This run uses the IHP SG13G2 PDK with a modified .lib file. The gates' delay, capacitance and power values were changed, so the results differ from those of the original IHP SG13G2. The other PDK files (.lef, .gds, wire RC) are unchanged.

File: config.mk
export PLATFORM = ihp-sg13g2
export DESIGN_NAME = pmod_jstk_responder
export DESIGN_NICKNAME = d
export VERILOG_FILES = /design/src/rtl/pmod_jstk_responder.sv
export SDC_FILE = /design/constraint.sdc
export NUM_CORES = 1
export LEC_CHECK = 0
export BUFFER_PORTS_ARGS = -buffer_cell sg13g2_buf_2
export CAP_MARGIN = 25
export CORE_ASPECT_RATIO = 1.25
export CORE_MARGIN = 24
export CORE_UTILIZATION = 35
export CTS_CLUSTER_SIZE = 7
export DETAILED_ROUTE_END_ITERATION = 8
export GPL_ROUTABILITY_DRIVEN = 1
export LIB_FILES = /design/modified/sg13g2_stdcell_typ_1p20V_25C.lib
export SYNTH_ARGS = -nofsm -noshare
export SYNTH_HDL_FRONTEND = slang
export SYNTH_SLANG_ARGS = --single-unit
File: constraint.sdc
create_clock -name CLK -period 3.5 [get_ports CLK]
set_input_delay 0.175 -clock CLK [delete_from_list [all_inputs] [get_ports CLK]]
set_output_delay 0.175 -clock CLK [all_outputs]
set_load 0.005 [all_outputs]
File: src/rtl/pmod_jstk_responder.sv
// PmodJSTK emulator: SPI mode-0 slave serving X/Y/button frames, decoding LED byte.
// Define JSTK_FRAME_ERR_EN to add FRAME_ERR pulse and ERR_CNT counter outputs.
module pmod_jstk_responder #(
  parameter int         SYNC_STAGES = 2,
  parameter int         FRAME_BYTES = 5,
  parameter logic [5:0] CMD_PREFIX  = 6'b100000
) (
  input  logic       CLK,
  input  logic       RESET,
  input  logic       SS,
  input  logic       SCLK,
  input  logic       MOSI,
  output logic       MISO,
  input  logic [9:0] X_POS,
  input  logic [9:0] Y_POS,
  input  logic [2:0] BTN,
  output logic [1:0] LED_CMD,
  output logic       FRAME_DONE
`ifdef JSTK_FRAME_ERR_EN
  ,
  output logic       FRAME_ERR,
  output logic [7:0] ERR_CNT
`endif
);

  localparam int NBITS = 8 * FRAME_BYTES;
  localparam int CW    = $clog2(NBITS + 1);
  localparam logic [CW-1:0] CNT_MAX = CW'(NBITS);
  localparam logic [CW-1:0] CNT_CMD = CW'(7);

  localparam logic [1:0] IDLE    = 2'd0;
  localparam logic [1:0] ACTIVE  = 2'd1;
  localparam logic [1:0] WAIT_HI = 2'd2;

  logic [SYNC_STAGES-1:0] ss_sync;
  logic [SYNC_STAGES-1:0] sclk_sync;
  logic [SYNC_STAGES-1:0] mosi_sync;
  logic [SYNC_STAGES:0]   flush;
  logic                   ss_d;
  logic                   sclk_d;
  logic [1:0]             state;
  logic [CW-1:0]          bit_cnt;
  logic [39:0]            tx_shift;
  logic [7:0]             rx_shift;
  logic                   cmd_chk;
  logic                   pend_vld;
  logic [1:0]             pend_led;

  logic ss_s, sclk_s, mosi_s;
  logic armed, first;
  logic ss_fall, ss_rise, sclk_rise, sclk_fall;
  logic [39:0] snap;

  assign ss_s   = ss_sync[SYNC_STAGES-1];
  assign sclk_s = sclk_sync[SYNC_STAGES-1];
  assign mosi_s = mosi_sync[SYNC_STAGES-1];

  // Events are held off until the sync chains hold real pin samples.
  assign armed = flush[SYNC_STAGES];
  assign first = flush[SYNC_STAGES-1] & ~flush[SYNC_STAGES];

  assign ss_fall   = armed & ss_d & ~ss_s;
  assign ss_rise   = armed & ~ss_d & ss_s;
  assign sclk_rise = armed & ~sclk_d & sclk_s;
  assign sclk_fall = armed & sclk_d & ~sclk_s;

  assign snap = {X_POS[7:0], 6'b0, X_POS[9:8],
                 Y_POS[7:0], 6'b0, Y_POS[9:8],
                 5'b0, BTN};

  assign MISO = (state == ACTIVE) & tx_shift[39];

  always_ff @(posedge CLK or posedge RESET) begin
    if (RESET) begin
      ss_sync    <= '1;
      sclk_sync  <= '0;
      mosi_sync  <= '0;
      flush      <= '0;
      ss_d       <= 1'b1;
      sclk_d     <= 1'b0;
      state      <= IDLE;
      bit_cnt    <= '0;
      tx_shift   <= '0;
      rx_shift   <= '0;
      cmd_chk    <= 1'b0;
      pend_vld   <= 1'b0;
      pend_led   <= 2'b00;
      LED_CMD    <= 2'b00;
      FRAME_DONE <= 1'b0;
    end else begin
      ss_sync    <= {ss_sync[SYNC_STAGES-2:0], SS};
      sclk_sync  <= {sclk_sync[SYNC_STAGES-2:0], SCLK};
      mosi_sync  <= {mosi_sync[SYNC_STAGES-2:0], MOSI};
      flush      <= {flush[SYNC_STAGES-1:0], 1'b1};
      ss_d       <= ss_s;
      sclk_d     <= sclk_s;
      FRAME_DONE <= 1'b0;
      cmd_chk    <= 1'b0;

      if (cmd_chk) begin
        pend_vld <= (rx_shift[7:2] == CMD_PREFIX);
        pend_led <= rx_shift[1:0];
      end

      case (state)
        IDLE: begin
          if (first && !ss_s) begin
            state <= WAIT_HI;
          end else if (ss_fall) begin
            state    <= ACTIVE;
            tx_shift <= snap;
            bit_cnt  <= '0;
            pend_vld <= 1'b0;
          end
        end
        ACTIVE: begin
          // SS rise takes priority over any SCLK edge seen in the same cycle.
          if (ss_rise) begin
            state <= IDLE;
            if (bit_cnt == CNT_MAX) begin
              FRAME_DONE <= 1'b1;
              if (pend_vld) LED_CMD <= pend_led;
            end
          end else if (sclk_rise && bit_cnt != CNT_MAX) begin
            rx_shift <= {rx_shift[6:0], mosi_s};
            bit_cnt  <= bit_cnt + CW'(1);
            if (bit_cnt == CNT_CMD) cmd_chk <= 1'b1;
            if (bit_cnt == CNT_MAX - CW'(1)) state <= WAIT_HI;
          end else if (sclk_fall) begin
            tx_shift <= {tx_shift[38:0], 1'b0};
          end
        end
        WAIT_HI: begin
          if (ss_s) begin
            state   <= IDLE;
            bit_cnt <= '0;
            if (bit_cnt == CNT_MAX) begin
              FRAME_DONE <= 1'b1;
              if (pend_vld) LED_CMD <= pend_led;
            end
          end
        end
        default: state <= IDLE;
      endcase
    end
  end

`ifdef JSTK_FRAME_ERR_EN
  logic err_ev;

  assign err_ev = (state == ACTIVE && ss_rise && bit_cnt != CNT_MAX) ||
                  (armed && ss_s && ss_d && (sclk_rise || sclk_fall));

  always_ff @(posedge CLK or posedge RESET) begin
    if (RESET) begin
      FRAME_ERR <= 1'b0;
      ERR_CNT   <= 8'd0;
    end else begin
      FRAME_ERR <= err_ev;
      if (err_ev && ERR_CNT != 8'hFF) ERR_CNT <= ERR_CNT + 8'd1;
    end
  end
`endif

endmodule

File: ihp-sg13g2_excerpts/config.mk
# From ihp-sg13g2/config.mk (excerpt)
# The design's config.mk overrides what is set with ?=.
export DONT_USE_CELLS += \
sg13g2_lgcp_1 \
sg13g2_sighold \
sg13g2_slgcp_1 \
sg13g2_dfrbp_2
export CORE_MARGIN ?= 17.5
export PLACE_DENSITY ?= 0.65
export MIN_ROUTING_LAYER    ?= Metal2
export MAX_ROUTING_LAYER    ?= Metal5
File: ihp-sg13g2_excerpts/tech.lef
# From ihp-sg13g2/lef/sg13g2_tech.lef (excerpt)
LAYER Metal2
  TYPE ROUTING ;
  DIRECTION VERTICAL ;
  PITCH 0.48 ;
  WIDTH 0.20 ;
END Metal2
LAYER Metal3
  TYPE ROUTING ;
  DIRECTION HORIZONTAL ;
  PITCH 0.42 ;
  WIDTH 0.20 ;
END Metal3
LAYER Metal4
  TYPE ROUTING ;
  DIRECTION VERTICAL ;
  PITCH 0.48 ;
  WIDTH 0.20 ;
END Metal4
LAYER Metal5
  TYPE ROUTING ;
  DIRECTION HORIZONTAL ;
  PITCH 0.42 ;
  WIDTH 0.20 ;
END Metal5
# From ihp-sg13g2/lef/sg13g2_stdcell.lef (excerpt)
SITE CoreSite
  CLASS CORE ;
  SIZE 0.48 BY 3.78 ;
END CoreSite
File: ihp-sg13g2_excerpts/setRC.tcl
# From ihp-sg13g2/setRC.tcl (excerpt)
# kohm/um and pF/um, for estimates until the routed wires are extracted.
set_layer_rc -layer Metal2 -resistance 2.53519E-03 -capacitance 1.69121E-04
set_layer_rc -layer Metal3 -resistance 1.54329E-03 -capacitance 1.82832E-04
set_layer_rc -layer Metal4 -resistance 6.31424E-04 -capacitance 1.66454E-04
set_layer_rc -layer Metal5 -resistance 6.84051E-04 -capacitance 8.57431E-05
set_wire_rc -signal -resistance 2.07259E-03 -capacitance 1.73072E-04
set_wire_rc -clock -resistance 2.48603E-03 -capacitance 1.44812E-04
File: ihp-sg13g2_excerpts/modified/cells.lib
/* Modified .lib (not the original IHP SG13G2 values) */
/* An excerpt, not the whole library; the values are the modified ones that the flow read. Cells:
   for some kinds of gate, the type with the most instances after synthesis of run 1. It also covers
   part of the worst setup path after layout of run 1. Some of that path's arcs have their delay
   table, with only the index points near the path's slews and loads. Where several tables fit an
   arc's edges, the slowest sets its delay; tables that set no delay on this path are left out.
   Further tables are examples, with their first few index points only. Everything else is left out.
   */
/* /design/modified/sg13g2_stdcell_typ_1p20V_25C.lib (modified) */
library (sg13g2_stdcell_typ_1p20V_25C) {
  delay_model : table_lookup;
  capacitive_load_unit (1,pf);
  leakage_power_unit : "1pW";
  time_unit : "1ns";
  voltage_unit : "1V";
  nom_voltage : 1.2;
  power_lut_template (POWER_7x7ds1) {
    variable_1 : input_transition_time;
    variable_2 : total_output_net_capacitance;
  }
  lu_table_template (TIMING_DELAY_7x7ds1) {
    variable_1 : input_net_transition;
    variable_2 : total_output_net_capacitance;
  }
  power_lut_template (passive_POWER_7x1ds1) {
    variable_1 : input_transition_time;
  }
  cell (sg13g2_a21oi_1) {
    area : 9.072;
    cell_leakage_power : 117.911;
    pin (Y) {
      direction : "output";
      function : "!((A1*A2)+B1)";
      max_capacitance : 0.3;
      timing () {
        related_pin : "A1";
        timing_sense : negative_unate;
        timing_type : combinational;
        cell_fall (TIMING_DELAY_7x7ds1) {
          index_1 ("0.0186, 0.0966");
          index_2 ("0.001, 0.0234, 0.039");
          values ( \
            "0.0572564, 0.194702, 0.287539", \
            "0.0995173, 0.255616, 0.349292" \
          );
        }
      }
    }
    pin (A1) {
      direction : "input";
      capacitance : 0.00298378;
    }
    pin (A2) {
      direction : "input";
      capacitance : 0.003019;
    }
    pin (B1) {
      direction : "input";
      capacitance : 0.00284951;
    }
  }
  cell (sg13g2_and2_1) {
    area : 9.072;
    cell_leakage_power : 134.858;
    pin (X) {
      direction : "output";
      function : "(A*B)";
      max_capacitance : 0.3;
      timing () {
        related_pin : "A";
        timing_sense : positive_unate;
        timing_type : combinational;
        cell_rise (TIMING_DELAY_7x7ds1) {
          index_1 ("0.0186, 0.0966");
          index_2 ("0.001, 0.0234, 0.039");
          values ( \
            "0.0583418, 0.118872, 0.157331", \
            "0.0866687, 0.148056, 0.186447" \
          );
        }
      }
    }
    pin (A) {
      direction : "input";
      capacitance : 0.00340703;
    }
    pin (B) {
      direction : "input";
      capacitance : 0.0033984;
    }
  }
  cell (sg13g2_buf_2) {
    area : 9.072;
    cell_leakage_power : 243.27;
    pin (X) {
      direction : "output";
      function : "A";
      max_capacitance : 0.6;
      timing () {
        related_pin : "A";
        timing_sense : positive_unate;
        timing_type : combinational;
        cell_rise (TIMING_DELAY_7x7ds1) {
          index_1 ("0.3294, 0.6408, 1.263");
          index_2 ("0.001, 0.0468, 0.078");
          values ( \
            "0.203213, 0.305524, 0.362808", \
            "0.267246, 0.382706, 0.439389", \
            "0.3539, 0.490054, 0.547844" \
          );
        }
      }
    }
    pin (A) {
      direction : "input";
      capacitance : 0.00285499;
    }
  }
  cell (sg13g2_dfrbpq_1) {
    area : 48.9888;
    cell_leakage_power : 934.244;
    pin (Q) {
      direction : "output";
      function : "IQ";
      max_capacitance : 0.3;
      timing () {
        related_pin : "CLK";
        timing_sense : non_unate;
        timing_type : rising_edge;
        cell_rise (TIMING_DELAY_7x7ds1) {
          index_1 ("0.0186, 0.0966, 0.174");
          index_2 ("0.001, 0.0234");
          values ( \
            "0.192264, 0.272514", \
            "0.238476, 0.319433", \
            "0.270049, 0.350857" \
          );
        }
      }
    }
    pin (CLK) {
      direction : "input";
      capacitance : 0.00290816;
      internal_power () {
        rise_power (passive_POWER_7x1ds1) {
          index_1 ("0.0186, 0.0966");
          values ( \
            "0.00629668, 0.00607648" \
          );
        }
      }
    }
    pin (D) {
      direction : "input";
      capacitance : 0.0014906;
    }
    pin (RESET_B) {
      direction : "input";
      capacitance : 0.00534099;
    }
    ff (IQ,IQN) {
      clear : "RESET_B'";
      clocked_on : "CLK";
      next_state : "D";
    }
  }
  cell (sg13g2_inv_1) {
    area : 5.4432;
    cell_leakage_power : 98.285;
    pin (Y) {
      direction : "output";
      function : "!(A)";
      max_capacitance : 0.3;
      timing () {
        related_pin : "A";
        timing_sense : negative_unate;
        timing_type : combinational;
        cell_rise (TIMING_DELAY_7x7ds1) {
          index_1 ("0.0186, 0.0966, 0.174");
          index_2 ("0.001, 0.0234, 0.039");
          values ( \
            "0.0322866, 0.133288, 0.201175", \
            "0.0625384, 0.199985, 0.270577", \
            "0.0776511, 0.252817, 0.331642" \
          );
        }
      }
    }
    pin (A) {
      direction : "input";
      capacitance : 0.00260938;
    }
  }
  cell (sg13g2_mux2_1) {
    area : 18.144;
    cell_leakage_power : 418.776;
    pin (X) {
      direction : "output";
      function : "(!S*A0)+(S*A1)";
      max_capacitance : 0.3;
      timing () {
        related_pin : "S";
        timing_sense : negative_unate;
        timing_type : combinational;
        when : "(A0 * !A1)";
        cell_fall (TIMING_DELAY_7x7ds1) {
          index_1 ("0.0966, 0.174, 0.3294, 0.6408");
          index_2 ("0.001, 0.0234");
          values ( \
            "0.287227, 0.397455", \
            "0.322754, 0.432786", \
            "0.373716, 0.483904", \
            "0.448256, 0.558485" \
          );
        }
      }
      internal_power () {
        related_pin : "S";
        rise_power (POWER_7x7ds1) {
          index_1 ("0.0186, 0.0966");
          index_2 ("0.001, 0.0234");
          values ( \
            "0.00735218, 0.00766047", \
            "0.0072782, 0.00757085" \
          );
        }
      }
    }
    pin (A0) {
      direction : "input";
      capacitance : 0.00280836;
    }
    pin (A1) {
      direction : "input";
      capacitance : 0.00291346;
    }
    pin (S) {
      direction : "input";
      capacitance : 0.00510081;
    }
  }
  cell (sg13g2_nand2_1) {
    area : 7.2576;
    cell_leakage_power : 155.992;
    pin (Y) {
      direction : "output";
      function : "!(A*B)";
      max_capacitance : 0.3;
      timing () {
        related_pin : "A";
        timing_sense : negative_unate;
        timing_type : combinational;
        cell_rise (TIMING_DELAY_7x7ds1) {
          index_1 ("0.0186, 0.0966");
          index_2 ("0.001, 0.0234");
          values ( \
            "0.0299878, 0.114656", \
            "0.0576914, 0.170957" \
          );
        }
      }
      internal_power () {
        related_pin : "B";
        rise_power (POWER_7x7ds1) {
          index_1 ("0.0186, 0.0966");
          index_2 ("0.001, 0.0234");
          values ( \
            "0.00178388, 0.0019188", \
            "0.00164437, 0.00179431" \
          );
        }
      }
    }
    pin (A) {
      direction : "input";
      capacitance : 0.00251076;
    }
    pin (B) {
      direction : "input";
      capacitance : 0.00259096;
    }
  }
  cell (sg13g2_nor2_1) {
    area : 7.2576;
    cell_leakage_power : 114.434;
    pin (Y) {
      direction : "output";
      function : "!(A+B)";
      max_capacitance : 0.3;
      timing () {
        related_pin : "A";
        timing_sense : negative_unate;
        timing_type : combinational;
        cell_rise (TIMING_DELAY_7x7ds1) {
          index_1 ("0.0186, 0.0966");
          index_2 ("0.001, 0.0234");
          values ( \
            "0.0532738, 0.219605", \
            "0.0833255, 0.259131" \
          );
        }
      }
    }
    pin (A) {
      direction : "input";
      capacitance : 0.00288865;
    }
    pin (B) {
      direction : "input";
      capacitance : 0.00277311;
    }
  }
  cell (sg13g2_o21ai_1) {
    area : 9.072;
    cell_leakage_power : 168.431;
    pin (Y) {
      direction : "output";
      function : "!((A1+A2)*B1)";
      max_capacitance : 0.3;
      timing () {
        related_pin : "A1";
        timing_sense : negative_unate;
        timing_type : combinational;
        cell_rise (TIMING_DELAY_7x7ds1) {
          index_1 ("0.0186, 0.0966");
          index_2 ("0.039, 0.0648");
          values ( \
            "0.393871, 0.604541", \
            "0.43277, 0.643738" \
          );
        }
      }
    }
    pin (A1) {
      direction : "input";
      capacitance : 0.00394471;
    }
    pin (A2) {
      direction : "input";
      capacitance : 0.0039085;
    }
    pin (B1) {
      direction : "input";
      capacitance : 0.00375527;
    }
  }
  cell (sg13g2_or2_1) {
    area : 9.072;
    cell_leakage_power : 160.853;
    pin (X) {
      direction : "output";
      function : "(A+B)";
      max_capacitance : 0.3;
      timing () {
        related_pin : "B";
        timing_sense : positive_unate;
        timing_type : combinational;
        cell_rise (TIMING_DELAY_7x7ds1) {
          index_1 ("0.0186, 0.0966, 0.174");
          index_2 ("0.001, 0.0234");
          values ( \
            "0.0605412, 0.136667", \
            "0.100183, 0.177117", \
            "0.12504, 0.202951" \
          );
        }
      }
    }
    pin (A) {
      direction : "input";
      capacitance : 0.00237;
    }
    pin (B) {
      direction : "input";
      capacitance : 0.00220524;
    }
  }
  cell (sg13g2_tiehi) {
    area : 7.2576;
    cell_leakage_power : 104.519;
    pin (L_HI) {
      direction : "output";
      function : "1";
    }
  }
}
Results with the modified .lib:
-- Use of the excerpt's cells after synthesis of run 1
- cells by type (cell ; count ; total area (µm²)):
    dfrbpq_1 ; 74 ; 3625.2
    mux2_1 ; 54 ; 979.8
    nand2_1 ; 40 ; 290.3
    o21ai_1 ; 32 ; 290.3
    inv_1 ; 9 ; 49.0
    a21oi_1 ; 8 ; 72.6
    buf_2 ; 8 ; 72.6
    nor2_1 ; 8 ; 58.1
    and2_1 ; 4 ; 36.3
    or2_1 ; 3 ; 27.2
    tiehi ; 1 ; 7.3
    other types (15) ; 35 ; 375.5
    all cells ; 276 ; 5884.1

-- Worst setup path after layout of run 1, arc by arc
With extracted wires. A load is pins plus wire; the timer also models wire resistance, so a delay can differ from the table's value at that load.
- kind: register to register
- clock arrival at the launching flip-flop: 0.4187 ns
- arcs (cell ; arc ; edges ; input wire delay (ns) ; input transition (ns) ; load capacitance (pF) ; arc delay (ns) ; output arrival (ns)):
    dfrbpq_1 ; CLK to Q ; rise to rise ; 0.0000 ; 0.0412 ; 0.0065 ; 0.2253 ; 0.6440
    buf_1 ; A to X ; rise to rise ; 0.0000 ; 0.0453 ; 0.0305 ; 0.1949 ; 0.8389
    or2_1 ; B to X ; rise to rise ; 0.0004 ; 0.1728 ; 0.0052 ; 0.1391 ; 0.9784
    a21oi_1 ; A1 to Y ; rise to fall ; 0.0001 ; 0.0416 ; 0.0044 ; 0.0912 ; 1.0696
    o21ai_1 ; A1 to Y ; fall to rise ; 0.0000 ; 0.0754 ; 0.0433 ; 0.4567 ; 1.5263
    buf_2 ; A to X ; rise to rise ; 0.0006 ; 0.5291 ; 0.0340 ; 0.3239 ; 1.8509
    buf_1 ; A to X ; rise to rise ; 0.0003 ; 0.1203 ; 0.0324 ; 0.2407 ; 2.0919
    mux2_1 ; S to X ; rise to fall ; 0.0003 ; 0.1836 ; 0.0022 ; 0.3316 ; 2.4238
- data arrival time: 2.4238 ns
- data required time: 3.7696 ns
- setup slack: 1.3457 ns

Results with the modified .lib:
==> impl_metrics.env, run 1 <==
export IMPL_setup_viol=0
export IMPL_final_cells=350
export IMPL_via_count=2101
export IMPL_period_needed_ns=2.15
export IMPL_wl_um=8540
export IMPL_syn_nets=304
export IMPL_crit_arrival_ns=2.42
export IMPL_p_per_area_mw_per_mm2=300
export IMPL_die_w_um=164
export IMPL_io_pins=32
export IMPL_design_power_total_uw=2140
export IMPL_drcViolationCount=0
export IMPL_dpl_hpwl_um=6350
export IMPL_first_global_vias=2214
export IMPL_syn_area_per_cell_um2=21.3
export IMPL_syn_area_mm2=0.00588
export IMPL_r2r_end="tx_shift[37]"
export IMPL_die_h_um=193
export IMPL_synth_cell_type_count=26
export IMPL_startpoint="state[0]"
export IMPL_grt_max_degree=17
export IMPL_clkLatencyLatePin_ns=0.42
export IMPL_peakVddDrop_mv=2.47
export IMPL_rsz0062_at_grt="false"
export IMPL_die_area_mm2=0.0316
export IMPL_start_util_pct=36.4
export IMPL_synth_cells=276
export IMPL_p_leak_uw=1.09
export IMPL_cts_sinks=74
export IMPL_place_congestion=0.460
export IMPL_area_growth_pct=21.1
export IMPL_cts_buffers=17
export IMPL_relSlewSlack_pct=78.9
export IMPL_n_antenna_cell=0
export IMPL_hold_depth=3
export IMPL_crit_fanout=8
export IMPL_grt_pass1_wl_um=13700
export IMPL_fillers=941
export IMPL_period_share_pct=61.6
export IMPL_drive_gt1_share_pct=17.7
export IMPL_root_buffer="buf_8"
export IMPL_h_tree_depth=4
export IMPL_n_tap_cell=0
export IMPL_first_pass_iters=4
export IMPL_ys_warnings_count=1
export IMPL_antenna_found_initial=0
export IMPL_fmax_mhz=464
export IMPL_r2r_setup_slack_ns=1.35
export IMPL_cp_end_kind="flop"
export IMPL_cts_tree="done"
export IMPL_wl_per_cell_um=24.4
export IMPL_io_buffers=31
export IMPL_ys_flop_type="dfrbpq_1"
export IMPL_synth_largest_area_cell="dfrbpq_1"
export IMPL_min_path_type="primary input to flop"
export IMPL_startpoint_type="flop"
export IMPL_synthTopCellsByCount="dfrbpq_1 (74), mux2_1 (54), nand2_1 (40), o21ai_1 (32), inv_1 (9)"
export IMPL_hold_path_end="tx_shift[20]"
export IMPL_hold_violations=0
export IMPL_drv_fanout=1
export IMPL_dp_cells=323
export IMPL_required_ns=3.77
export IMPL_core_area_mm2=0.0162
export IMPL_ant_nets=0
export IMPL_setup_tns_ns=0
export IMPL_failed_checks="fanout limit"
export IMPL_r2r_start="state[0]"
export IMPL_seq_area_frac_synth_pct=61.6
export IMPL_finalMaxSlewViolations=0
export IMPL_vias_per_cell=6.00
export IMPL_path_clk_slew_ns=0.04
export IMPL_seq_area_mm2=0.00363
export IMPL_cap_violations=0
export IMPL_rows=37
export IMPL_design_area_mm2=0.00713
export IMPL_min_from="Y_POS[4]"
export IMPL_synth_seq_cells=74
export IMPL_drt_iter0_markers=98
export IMPL_reg2regPathDepth=7
export IMPL_clockBufferDepth=2
export IMPL_gr_total_overflow=0
export IMPL_nNetsFinal=374
export IMPL_ys_top_cells_by_area="dfrbpq_1 (62%), mux2_1 (17%), nand2_1 (4.9%), o21ai_1 (4.9%), a21oi_1 (1.2%)"
export IMPL_finClkSkew_ns=0.00542
export IMPL_synth_most_common_cell="dfrbpq_1"
export IMPL_place_area_mm2=0.00626
export IMPL_crit_type="flop to flop"
export IMPL_worst_pin_slew_ns=0.529
export IMPL_grt_usage_pct=3.97
export IMPL_status="finished, violations left"
export IMPL_synth_top_area_share_pct=61.6
export IMPL_multi_input_area_mm2=0.00208
## cells in the final DEF, fill, tap and decap left out, types with 2 or more instances in the layout
cell type / n
nand2_2: 2
o21ai_1: 32
nand2b_1: 7
nand2_1: 40
dfrbpq_1: 74
nor2_1: 8
buf_1: 26
dlygate4sd3_1: 4
mux2_1: 54
nand3_1: 3
nor4_1: 3
buf_2: 40
nor3_2: 2
and2_1: 4
nand4_1: 2
inv_1: 9
nand3b_1: 3
nor2b_1: 3
or2_1: 3
a21oi_1: 8
buf_16: 16
## logic make-up after synthesis
logic type	after synthesis	synth area share [%]
AND/OR/NAND/NOR	83	12.1
AO/OA/AOI/OAI	42	6.60
flip-flops	74	61.6
multiplexers	54	16.7
other	1	0.123
buffers and inverters	22	2.93
## sequential cells by signal, summed over array words and instances, names as in the netlist
signal      count
LED_CMD         2
tx_shift       40
state           2
flush           3
FRAME_DONE      1
pend_vld        1
cmd_chk         1
mosi_sync       2
ss_d            1
sclk_sync       2
rx_shift        8
bit_cnt         6
sclk_d          1
pend_led        2
ss_sync         2
## per-stage QoR
stage | worst slack (ns) | utilization, % | hold slack [ns]
2_1_floorplan | 0.891 | - | 0.215
3_3_place_gp | 1.44 | 38.7 | 0.229
3_5_place_dp | 1.35 | 38.7 | 0.228
4_1_cts | 1.34 | 44.1 | 0.184
5_1_grt | 1.15 | 44.1 | 0.199
6_report | 1.35 | 44.1 | 0.211
## repair_timing
item,4_1_cts,5_1_grt
resized for setup,0,0
hold buffers,4,0
hold endpoints to repair,4,0
setup buffers,0,0
## per-layer routing
layer   global-route usage (%)  up-vias  routed length (um)  part of all wire, %
Metal1                       -     1159                   -                    -
Metal3                    5.98       27                3610                   42
Metal5                       0        -                   3                0.035
Metal4                       0        2                 133                  1.6
Metal2                    10.4      913                4800                   56
## how the worst max path moves through the flow
stage	endpoint	cells after the start	slack, ns
after detailed placement	tx_shift[36]	7	1.35
after floorplan	FRAME_DONE	1	0.89
after global routing	tx_shift[35]	7	1.15
after CTS	tx_shift[36]	7	1.34
after global placement	tx_shift[36]	7	1.44
final	tx_shift[37]	7	1.35
## worst max-delay path, cell delays in order (launching register included)
cell and delay [ns]:
dfrbpq_1 0.23, buf_1 0.19, or2_1 0.14, a21oi_1 0.09
o21ai_1 0.46, buf_2 0.32, buf_1 0.24, mux2_1 0.33
## cell type report
| class | instances | share of cell area [%] |
|---|---|---|
| Clock buffer | 23 | 11.3 |
| Multi-Input combinational cell | 179 | 29.2 |
| Tie cell | 1 | 0.102 |
| Timing Repair Buffer | 64 | 7.89 |
| Sequential cell | 74 | 50.9 |
| Inverter | 9 | 0.687 |
## power breakdown
part           switching [uW]  total [uW]  internal (uW)
Clock                     291         960            668
Sequential               64.5         852            787
Combinational             156         323            167
No activity file was read; power rests on OpenSTA's default activity.
==> inputs of run 2 (changes only) <==
Clock period 3.5 ns to 2.2 ns, I/O delays scaled along.
Results with the modified .lib:
==> run 2 against run 1 <==
Compared with the run above: the run still ends with fanout limit unresolved; cell count grew 2.6%; worst setup slack lost 0.96 ns; sequential power grew 60%; combinational power grew 63%; register-to-register slack lost 0.95 ns; sequential share of layout area shrank 0.46 points; critical path depth shrank 2; non-clock buffer count grew 9; routed wire length grew 5.4%; clock-buffer cell count is the same; global-route usage grew 0.19 points; sequential cell count is the same; largest cell class unchanged; largest power group unchanged.
==> impl_metrics.env, run 2 (synthesis results as in run 1) <==
export IMPL_status="finished, violations left"
export IMPL_failed_checks="fanout limit"
export IMPL_reg2regPathDepth=5
export IMPL_fillers=921
export IMPL_die_area_mm2=0.0316
export IMPL_vias_per_cell=6.10
export IMPL_setup_tns_ns=0
export IMPL_post_cts_resized=0
export IMPL_worst_pin_slew_ns=0.485
export IMPL_start_util_pct=36.4
export IMPL_relSlewSlack_pct=80.7
export IMPL_die_h_um=193
export IMPL_grt_pass1_wl_um=14600
export IMPL_n_tap_cell=0
export IMPL_cts_tree="done"
export IMPL_p_leak_uw=1.09
export IMPL_clockBufferDepth=2
export IMPL_cts_sinks=74
export IMPL_n_antenna_cell=0
export IMPL_top_regs="tx_shift x40, rx_shift x8, bit_cnt x6"
export IMPL_clkLatencyLatePin_ns=0.43
export IMPL_period_needed_ns=1.82
export IMPL_root_buffer="buf_8"
export IMPL_peakVddDrop_mv=8.00
export IMPL_fmax_mhz=550
export IMPL_io_pins=32
export IMPL_via_count=2189
export IMPL_finalMaxSlewViolations=0
export IMPL_path_clk_slew_ns=0.04
export IMPL_area_growth_pct=22.2
export IMPL_layout_commonest_cell="dfrbpq_1"
export IMPL_wl_per_cell_um=25.1
export IMPL_drt_iter0_markers=94
export IMPL_gr_total_overflow=0
export IMPL_final_hold_worst_slack_ns=0.0414
export IMPL_endpoint="MISO"
export IMPL_first_pass_iters=4
export IMPL_r2r_start="bit_cnt[5]"
export IMPL_place_congestion=0.453
export IMPL_rsz0062_at_grt="false"
export IMPL_io_buffers=31
export IMPL_final_cell_mix="dfrbpq_1 (74), mux2_1 (54), nand2_1 (40)"
export IMPL_cp_end_kind="output port"
export IMPL_nNetsFinal=383
export IMPL_required_ns=2.09
export IMPL_hold_violations=0
export IMPL_grt_usage_pct=4.16
export IMPL_finClkSkew_ns=0.0145
export IMPL_grt_max_degree=17
export IMPL_p_per_area_mw_per_mm2=476
export IMPL_r2r_end="bit_cnt[3]"
export IMPL_dpl_hpwl_um=6620
export IMPL_min_path_type="primary input to async pin"
export IMPL_crit_arrival_ns=1.71
export IMPL_startpoint="state[0]"
export IMPL_rows=37
export IMPL_regMostFlops="tx_shift"
export IMPL_first_global_vias=2249
export IMPL_ant_nets=0
export IMPL_crit_fanout=6
export IMPL_cap_violations=0
export IMPL_wl_um=9000
export IMPL_die_w_um=164
export IMPL_setup_viol=0
export IMPL_crit_type="flop to output port"
export IMPL_drcViolationCount=0
export IMPL_cts_buffers=17
export IMPL_startpoint_type="flop"
export IMPL_h_tree_depth=4
export IMPL_core_area_mm2=0.0162
export IMPL_largest_register_ff_count=40
export IMPL_r2r_setup_slack_ns=0.40
export IMPL_drive_gt1_share_pct=17.3
export IMPL_drv_fanout=1
export IMPL_period_share_pct=82.6
export IMPL_antenna_found_initial=0
## run 2: changes by cell type in the layout (fill, tap and decap cells not counted)
cell   before  now
buf_1      26   36
buf_2      40   39
inv_1       9    8
inv_2       0    1
## run 2: stage by stage
step / cell area [um2] / worst slack (ns) / std cells / total power (uW) / utilization [%]
after global routing: 7190 / 0.180 / 359 / 3590 / 44.5
after global placement: 6320 / 0.446 / 332 / 1890 / 39.1
after floorplan: 5890 / 0.711 / 276 / 1750 / -
after CTS: 7190 / 0.352 / 359 / 3460 / 44.5
final: 7190 / 0.383 / 359 / 3420 / 44.5
after detailed placement: 6320 / 0.384 / 332 / 1900 / 39.1
## run 2: layout make-up
type                       count  area, um2  share of cell area, %
clock buffer                  23        804                   11.2
inverter                       9       50.8                  0.706
multi-input combinational    179       2080                   28.9
sequential                    74       3630                   50.4
tie                            1       7.26                  0.101
timing repair buffer          73        626                   8.70
## run 2: worst min-delay path by stage
stage / from / endpoint / slack (ns) / cells after the start
finish: RESET / tx_shift[5] / 0.04 / 2
CTS: RESET / tx_shift[5] / 0.04 / 2
global placement: mosi_sync[0] / mosi_sync[1] / 0.23 / 0
global route: RESET / tx_shift[5] / 0.05 / 2
detailed placement: mosi_sync[0] / mosi_sync[1] / 0.23 / 0
floorplan: MOSI / mosi_sync[0] / 0.15 / 0
## run 2: repair_timing
action                                 in CTS  in global routing
hold buffers                                4                  0
setup buffers                               0                  0
endpoints found under the hold margin       4                  0
## run 2: worst max-delay path: stages, from the launching register on
cell and delay (ns):
dfrbpq_1 0.28, nor2b_1 0.41, buf_1 0.24, buf_1 0.16
and2_1 0.10, buf_2 0.10
## run 2: routing by layer
metal,track usage (%),wire length (um),vias up
Metal4,0,90,0
Metal2,11.1,5210,989
Metal3,6.10,3700,24
Metal5,0,0,-
Metal1,-,-,1176
## run 2: where the power goes
group / internal [uW] / switching (uW)
Clock: 1060 / 466
Combinational: 275 / 253
Sequential: 1250 / 109
